--- config.mk ---
export PLATFORM = ihp-sg13g2
export DESIGN_NAME = fir_mac_engine_flat
export DESIGN_NICKNAME = d
export VERILOG_FILES = /design/src/rtl/fir_pkg.sv /design/src/rtl/fir_mac_engine_if.sv /design/src/rtl/fir_mac_lane.sv /design/src/rtl/fir_mac_engine.sv /design/src/flat_wrapper.sv
export SDC_FILE = /design/constraint.sdc
export NUM_CORES = 2
export LEC_CHECK = 0
export BUFFER_PORTS_ARGS = -buffer_cell sg13g2_buf_4
export CAP_MARGIN = 20
export CORE_ASPECT_RATIO = 0.7
export CORE_UTILIZATION = 35
export CTS_CLUSTER_DIAMETER = 120
export DETAILED_ROUTE_END_ITERATION = 16
export GPL_TIMING_DRIVEN = 0
export PLACE_DENSITY = 0.46
export SYNTH_ARGS = -nofsm -noshare
export SYNTH_HDL_FRONTEND = slang
export SYNTH_SLANG_ARGS = --single-unit
--- constraint.sdc ---
create_clock -name clk -period 9 [get_ports clk]
set_input_delay 0.45 -clock clk [delete_from_list [all_inputs] [get_ports clk]]
set_output_delay 0.45 -clock clk [all_outputs]
set_load 0.005 [all_outputs]
--- src/rtl/fir_pkg.sv ---
// Shared types and arithmetic helpers for the multi-channel FIR MAC engine.
// Width derivations keep the accumulator wide enough that no tap sequence can wrap.
package fir_pkg;

    typedef enum logic [1:0] {
        ST_IDLE  = 2'd0,
        ST_RUN   = 2'd1,
        ST_FLUSH = 2'd2,
        ST_DONE  = 2'd3
    } fir_state_e;

    function automatic int tap_w(input int ntaps);
        return $clog2(ntaps);
    endfunction

    function automatic int bank_w(input int nbank);
        return (nbank > 1) ? $clog2(nbank) : 1;
    endfunction

    function automatic int acc_w(input int data_w, input int coef_w, input int ntaps);
        return data_w + coef_w + $clog2(ntaps);
    endfunction

    // Round half up, shift out the fractional bits, clamp to the signed data_w range.
    function automatic logic signed [63:0] round_sat(input logic signed [63:0] acc,
                                                     input int frac,
                                                     input int data_w);
        logic signed [63:0] r;
        logic signed [63:0] hi;
        logic signed [63:0] lo;
        if (frac > 0) begin
            r = (acc + (64'sd1 <<< (frac - 1))) >>> frac;
        end else begin
            r = acc;
        end
        hi = (64'sd1 <<< (data_w - 1)) - 64'sd1;
        lo = -hi - 64'sd1;
        if (r > hi) begin
            round_sat = hi;
        end else if (r < lo) begin
            round_sat = lo;
        end else begin
            round_sat = r;
        end
    endfunction

endpackage

--- src/rtl/fir_mac_engine_if.sv ---
// Sample-queue, coefficient-ROM and result bundle of the FIR MAC engine.
// master = controlling/feeding side, slave = the engine itself.
interface fir_mac_engine_if #(
    parameter int DATA_W = 16,
    parameter int COEF_W = 16,
    parameter int NTAPS  = 1021,
    parameter int NCH    = 2,
    parameter int NBANK  = 4
) ();
    localparam int TAP_W  = fir_pkg::tap_w(NTAPS);
    localparam int BANK_W = fir_pkg::bank_w(NBANK);

    logic                      start;
    logic [BANK_W-1:0]         bank;
    logic [NCH*DATA_W-1:0]     smpl_in;
    logic [COEF_W-1:0]         coef_data;
    logic                      seq_req;
    logic [BANK_W+TAP_W-1:0]   coef_addr;
    logic                      busy;
    logic                      done;
    logic [NCH*DATA_W-1:0]     smpl_out;

    modport master (
        output start, bank, smpl_in, coef_data,
        input  seq_req, coef_addr, busy, done, smpl_out
    );

    modport slave (
        input  start, bank, smpl_in, coef_data,
        output seq_req, coef_addr, busy, done, smpl_out
    );
endinterface

--- src/rtl/fir_mac_lane.sv ---
// One channel of the FIR engine: accumulator, round/saturate and result register.
// The result is taken from the next-accumulator value so it includes the final product.
module fir_mac_lane
    import fir_pkg::*;
#(
    parameter int DATA_W = 16,
    parameter int COEF_W = 16,
    parameter int FRAC   = 15,
    parameter int ACC_W  = 42
) (
    input  logic                     clk,
    input  logic                     rst_n,
    input  logic                     clr,
    input  logic                     acc_en,
    input  logic                     load,
    input  logic signed [DATA_W-1:0] smpl,
    input  logic signed [COEF_W-1:0] coef,
    output logic        [DATA_W-1:0] result
);
    localparam int PROD_W = DATA_W + COEF_W;

    logic signed [PROD_W-1:0] prod_s;
    logic signed [ACC_W-1:0]  prod_ext_s;
    logic signed [ACC_W-1:0]  acc_nxt_s;
    logic signed [63:0]       acc64_s;
    logic signed [DATA_W-1:0] res_s;
    logic signed [ACC_W-1:0]  acc_r;
    logic        [DATA_W-1:0] result_r;

    assign prod_s = smpl * coef;

    // Next accumulator value and its rounded, saturated image.
    always_comb begin
        prod_ext_s = {{(ACC_W - PROD_W){prod_s[PROD_W-1]}}, prod_s};
        if (acc_en) begin
            acc_nxt_s = acc_r + prod_ext_s;
        end else begin
            acc_nxt_s = acc_r;
        end
        acc64_s = {{(64 - ACC_W){acc_nxt_s[ACC_W-1]}}, acc_nxt_s};
        res_s   = DATA_W'(round_sat(acc64_s, FRAC, DATA_W));
    end

    // Accumulator and held output register.
    always_ff @(posedge clk or negedge rst_n) begin
        if (!rst_n) begin
            acc_r    <= {ACC_W{1'b0}};
            result_r <= {DATA_W{1'b0}};
        end else begin
            if (clr) begin
                acc_r <= {ACC_W{1'b0}};
            end else begin
                acc_r <= acc_nxt_s;
            end
            if (load) begin
                result_r <= res_s;
            end else begin
                result_r <= result_r;
            end
        end
    end

    assign result = result_r;

endmodule

--- src/rtl/fir_mac_engine.sv ---
// Multi-channel FIR multiply-accumulate engine: sequences NTAPS taps of one coefficient
// bank against NCH sample streams and emits rounded, saturated results with a done pulse.
module fir_mac_engine
    import fir_pkg::*;
#(
    parameter int DATA_W = 16,
    parameter int COEF_W = 16,
    parameter int FRAC   = 15,
    parameter int NTAPS  = 1021,
    parameter int NCH    = 2,
    parameter int NBANK  = 4
) (
    input  logic             clk,
    input  logic             rst_n,
    fir_mac_engine_if.slave  bus
);
    localparam int TAP_W  = tap_w(NTAPS);
    localparam int BANK_W = bank_w(NBANK);
    localparam int ACC_W  = acc_w(DATA_W, COEF_W, NTAPS);
    localparam logic [TAP_W-1:0] TAP_LAST = TAP_W'(NTAPS - 1);
    localparam logic [TAP_W-1:0] TAP_ONE  = TAP_W'(1);

    fir_state_e                state_r;
    logic [TAP_W-1:0]          tap_r;
    logic [BANK_W-1:0]         bank_r;
    logic                      seq_req_r;
    logic                      busy_r;
    logic                      done_r;
    logic [BANK_W+TAP_W-1:0]   coef_addr_r;
    logic [TAP_W-1:0]          tap_inc_s;
    logic                      clr_s;
    logic                      acc_en_s;
    logic                      load_s;
    logic [NCH*DATA_W-1:0]     smpl_out_s;

    // Lane controls; data for tap k arrives one cycle after its address, so tap 0's
    // RUN cycle only fills the pipeline and FLUSH absorbs the last product.
    always_comb begin
        tap_inc_s = tap_r + TAP_ONE;
        clr_s     = 1'b0;
        acc_en_s  = 1'b0;
        load_s    = 1'b0;
        case (state_r)
            ST_IDLE: begin
                clr_s = bus.start;
            end
            ST_RUN: begin
                if (tap_r != {TAP_W{1'b0}}) begin
                    acc_en_s = 1'b1;
                end else begin
                    acc_en_s = 1'b0;
                end
            end
            ST_FLUSH: begin
                acc_en_s = 1'b1;
                load_s   = 1'b1;
            end
            default: begin
                clr_s    = 1'b0;
                acc_en_s = 1'b0;
                load_s   = 1'b0;
            end
        endcase
    end

    // Sequencing FSM with tap counter, latched bank and registered handshake outputs.
    always_ff @(posedge clk or negedge rst_n) begin
        if (!rst_n) begin
            state_r     <= ST_IDLE;
            tap_r       <= {TAP_W{1'b0}};
            bank_r      <= {BANK_W{1'b0}};
            seq_req_r   <= 1'b0;
            busy_r      <= 1'b0;
            done_r      <= 1'b0;
            coef_addr_r <= {(BANK_W + TAP_W){1'b0}};
        end else begin
            case (state_r)
                ST_IDLE: begin
                    done_r <= 1'b0;
                    tap_r  <= {TAP_W{1'b0}};
                    if (bus.start) begin
                        state_r     <= ST_RUN;
                        bank_r      <= bus.bank;
                        seq_req_r   <= 1'b1;
                        busy_r      <= 1'b1;
                        coef_addr_r <= {bus.bank, {TAP_W{1'b0}}};
                    end else begin
                        seq_req_r   <= 1'b0;
                        busy_r      <= 1'b0;
                        coef_addr_r <= {(BANK_W + TAP_W){1'b0}};
                    end
                end
                ST_RUN: begin
                    if (tap_r == TAP_LAST) begin
                        state_r     <= ST_FLUSH;
                        seq_req_r   <= 1'b0;
                        coef_addr_r <= {(BANK_W + TAP_W){1'b0}};
                    end else begin
                        tap_r       <= tap_inc_s;
                        coef_addr_r <= {bank_r, tap_inc_s};
                    end
                end
                ST_FLUSH: begin
                    state_r <= ST_DONE;
                    done_r  <= 1'b1;
                end
                ST_DONE: begin
                    state_r <= ST_IDLE;
                    done_r  <= 1'b0;
                    busy_r  <= 1'b0;
                    tap_r   <= {TAP_W{1'b0}};
                end
                default: begin
                    state_r     <= ST_IDLE;
                    tap_r       <= {TAP_W{1'b0}};
                    seq_req_r   <= 1'b0;
                    busy_r      <= 1'b0;
                    done_r      <= 1'b0;
                    coef_addr_r <= {(BANK_W + TAP_W){1'b0}};
                end
            endcase
        end
    end

    genvar c;
    generate
        for (c = 0; c < NCH; c++) begin : g_lane
            fir_mac_lane #(
                .DATA_W (DATA_W),
                .COEF_W (COEF_W),
                .FRAC   (FRAC),
                .ACC_W  (ACC_W)
            ) u_lane (
                .clk    (clk),
                .rst_n  (rst_n),
                .clr    (clr_s),
                .acc_en (acc_en_s),
                .load   (load_s),
                .smpl   (bus.smpl_in[c*DATA_W +: DATA_W]),
                .coef   (bus.coef_data),
                .result (smpl_out_s[c*DATA_W +: DATA_W])
            );
        end
    endgenerate

    assign bus.seq_req   = seq_req_r;
    assign bus.coef_addr = coef_addr_r;
    assign bus.busy      = busy_r;
    assign bus.done      = done_r;
    assign bus.smpl_out  = smpl_out_s;

endmodule

--- src/flat_wrapper.sv ---
// flat-port wrapper written by rule: the top's interface ports become plain ports
module fir_mac_engine_flat import fir_pkg::*;
#(
    parameter int DATA_W = 16,
    parameter int COEF_W = 16,
    parameter int FRAC   = 15,
    parameter int NTAPS  = 1021,
    parameter int NCH    = 2,
    parameter int NBANK  = 4
)
  (clk, rst_n, bus_start, bus_bank, bus_smpl_in, bus_coef_data, bus_seq_req, bus_coef_addr, bus_busy, bus_done, bus_smpl_out);
  fir_mac_engine_if #(.DATA_W(DATA_W), .COEF_W(COEF_W), .NTAPS(NTAPS), .NCH(NCH), .NBANK(NBANK)) bus_i ();
  input  logic clk;
  input  logic rst_n;
  input wire logic [$bits(bus_i.start)-1:0] bus_start;
  input wire logic [$bits(bus_i.bank)-1:0] bus_bank;
  input wire logic [$bits(bus_i.smpl_in)-1:0] bus_smpl_in;
  input wire logic [$bits(bus_i.coef_data)-1:0] bus_coef_data;
  output wire logic [$bits(bus_i.seq_req)-1:0] bus_seq_req;
  output wire logic [$bits(bus_i.coef_addr)-1:0] bus_coef_addr;
  output wire logic [$bits(bus_i.busy)-1:0] bus_busy;
  output wire logic [$bits(bus_i.done)-1:0] bus_done;
  output wire logic [$bits(bus_i.smpl_out)-1:0] bus_smpl_out;
  assign bus_i.start = bus_start;
  assign bus_i.bank = bus_bank;
  assign bus_i.smpl_in = bus_smpl_in;
  assign bus_i.coef_data = bus_coef_data;
  assign bus_seq_req = bus_i.seq_req;
  assign bus_coef_addr = bus_i.coef_addr;
  assign bus_busy = bus_i.busy;
  assign bus_done = bus_i.done;
  assign bus_smpl_out = bus_i.smpl_out;
  fir_mac_engine #(.DATA_W(DATA_W), .COEF_W(COEF_W), .FRAC(FRAC), .NTAPS(NTAPS), .NCH(NCH), .NBANK(NBANK)) u_core (.clk(clk), .rst_n(rst_n), .bus(bus_i));
endmodule
==> results.tsv <==
metric	value	unit
dpl_cell_area	0.08903	sq mm
yosysUniqueCellTypes	42	
worstMarginPinSlew	0.6001	ns
antenna_left	0	
vias_per_cell	6.461	
drv_slew	0	
start_util	35.42	%
arrival	8.81	ns
holdCritPathClass	input port to flop	
synthTopCellsByArea	xnor2_1, o21ai_1, nand2_1	
cp-end-kind	flop	
fillers	16462	
first_iter_violations	3635	
drv_fanout	1	
start_kind	input port	
fin_setup_tns	0	ns
wl_metal4	12200	um
cts_sinks	145	
highest_layer	Metal5	
final_design_area_no_fill	0.09134	sq mm
synth_nets	7883	
cp_data_required_time	9.21	ns
seq_area_frac_synth	8.341	%
wl_per_cell	35.96	um
slowest_delay	0.41	ns
drcViolationCount	0	
finClkSkew	0.04846	ns
cts_tree	built	
max_freq	0.1164	GHz
fin_ws	0.4078	ns
multi_input_comb_area	0.06533	sq mm
firstDrtPassIters	5	
fp.dieH	447.7	um
ff_latch_area	0.007103	sq mm
cts_max_level	5	
nWellTaps	0	
dpl.cell_count	8307	
final_cells	8372	
fin_crit_sh	95.47	%
final_cell_mix	buf_1, nand2_1, xnor2_1, o21ai_1, nor2_1	
fp.dieArea	0.2797	sq mm
cts_setup_buffers	0	
gp_congestion	0.4945	
final-hold-violation-count	0	
fin_crit	8.592	ns
grt_overflow_total	0	
rows	108	
synth_top_area_share	16.69	%
clk_latency	0.35	ns
synth_warnings	1	
wl_metal2	118800	um
dp_slack	0.2179	ns
crit_fanout	8	
grt_pass1_wl	424000	um
die_x	624.6	um
dp_hpwl	259200	um
antenna_found_initial	2	
drive_gt1_share	6.845	%
ys_ff_latch	145	
rsz0062_at_grt	false	
core	0.2404	sq mm
clkTransAtPathRegs	0.02	ns
grt_pass1_vias	53635	
path_common_cell	buf_1	
wl	301100	um
post_cts_resized	0	
crit_type	input port to flop	
setup_violations	0	
cts_buffers	49	
syn_to_final_growth	7.237	%
clockRootBuffer	buf_16	
violations	fanout limit	
yosysTopAreaCell	xnor2_1	
syn_avg_cell_area	10.88	sq um
status	finished, violations left	
ctsHoldBuffers	0	
pin_count	100	
grt_usage	13.53	%
clockBufferDepth	3	
dr_wl_metal3	166300	um
cp_slowest_cell	buf_1	
fin_nets	8411	
grt_max_degree	17	
netlist_area	0.08517	sq mm
vias	54094	
portBuffers	54	
ys.flop_type	dfrbpq_1	
syn_inst	7830	
final_common_cell	buf_1	
drv_cap	0	
slew_headroom	76.07	%
-- per-layer routing --
layer	global-route usage, %	up-vias
Metal2	25.10	25246
Metal5	0.5053	-
Metal3	27.69	1781
Metal4	0.3047	128
Metal1	-	26939
-- kinds of logic (layout without fill, tap and decap cells) --
group	count (synthesis)	count (layout)	share of synthesized area (%)
muxes	51	51	1.112
xor gates and xnor gates	1311	1311	22.34
and+or+nand+nor	3053	3053	30.44
AOI/OAI and AO/OA	1942	1942	22.80
DFF	145	145	8.341
other	0	1	0
buffers and inverters	1328	1869	14.96
-- final cells by class --
type | instances | area share, %
multi-input cells | 6357 | 71.52
plain buffers | 1098 | 12.58
flip-flops and latches | 145 | 7.777
repair buffers | 477 | 4.219
clock buffers | 49 | 2.434
inverters | 230 | 1.375
clock inverters | 15 | 0.08939
diodes | 1 | 0.005960
-- through the flow --
step / hold WS, ns / util [%]
2_1_floorplan: 0.2754 / -
5_1_grt: 0.09938 / 37.98
4_1_cts: 0.1149 / 37.98
3_5_place_dp: 0.2873 / 37.03
3_3_place_gp: 0.2852 / 35.75
6_report: 0.2805 / 37.99
-- cells in the mapped netlist (4+ instances only) --
| master | number |
|---|---|
| dfrbpq_1 | 145 |
| o21ai_1 | 856 |
| nor2_1 | 635 |
| nor2_2 | 7 |
| or2_1 | 145 |
| nand2_1 | 1045 |
| xnor2_1 | 979 |
| nand2_2 | 8 |
| nor2b_1 | 103 |
| nand3_1 | 226 |
| nand3b_1 | 41 |
| and2_1 | 209 |
| nor4_2 | 9 |
| buf_1 | 690 |
| a221oi_1 | 97 |
| buf_16 | 15 |
| a21oi_1 | 526 |
| nor4_1 | 15 |
| a21o_1 | 208 |
| buf_4 | 117 |
| nor3_1 | 122 |
| xor2_1 | 332 |
| or3_1 | 48 |
| a21oi_2 | 18 |
| and3_1 | 43 |
| a22oi_1 | 237 |
| buf_2 | 166 |
| inv_1 | 228 |
| nand2b_1 | 173 |
| nand4_1 | 166 |
| or4_1 | 8 |
| nand2b_2 | 4 |
| nor3_2 | 9 |
| and4_1 | 33 |
| buf_8 | 110 |
| mux2_1 | 49 |
-- flip-flops by register name, summed over array words and instances (netlist names) --
| name | cells |
|---|---|
| u_core.bus.seq_req | 1 |
| u_core.bus.done | 1 |
| u_core.bus.busy | 1 |
| u_core.tap_r | 10 |
| u_core.g_lane.u_lane.acc_r | 84 |
| u_core.state_r | 2 |
| u_core.bus.coef_addr | 12 |
| u_core.g_lane.u_lane.result | 32 |
| u_core.bank_r | 2 |
-- worst paths after layout --
kind	startpoint	endpoint	slack, ns	cells after the start
max reg2reg	u_core.state_r[0]	u_core.g_lane[1].u_lane.acc_r[0]	2.27	24
min	bus_bank[0]	u_core.bank_r[0]	0.28	3
min in group asynchronous	rst_n	u_core.tap_r[5]	0.85	3
max	bus_coef_data[8]	u_core.g_lane[0].u_lane.result[13]	0.41	51
max in group asynchronous	rst_n	u_core.g_lane[1].u_lane.result[3]	7.06	7
min reg2reg	u_core.bus.coef_addr[9]	u_core.bus.coef_addr[9]	0.29	2
-- worst max-delay path, delay by kind of cell --
| kind | cells | cell delay (ns) |
|---|---|---|
| muxes | 1 | 0.20 |
| AOI/OAI and AO/OA | 14 | 1.88 |
| xor gates and xnor gates | 4 | 0.77 |
| and+or+nand+nor | 10 | 1.70 |
| buffers and inverters | 22 | 3.76 |
Power is not shown: default switching activity piles up to over one toggle a cycle in this logic, so the estimate is an artifact.
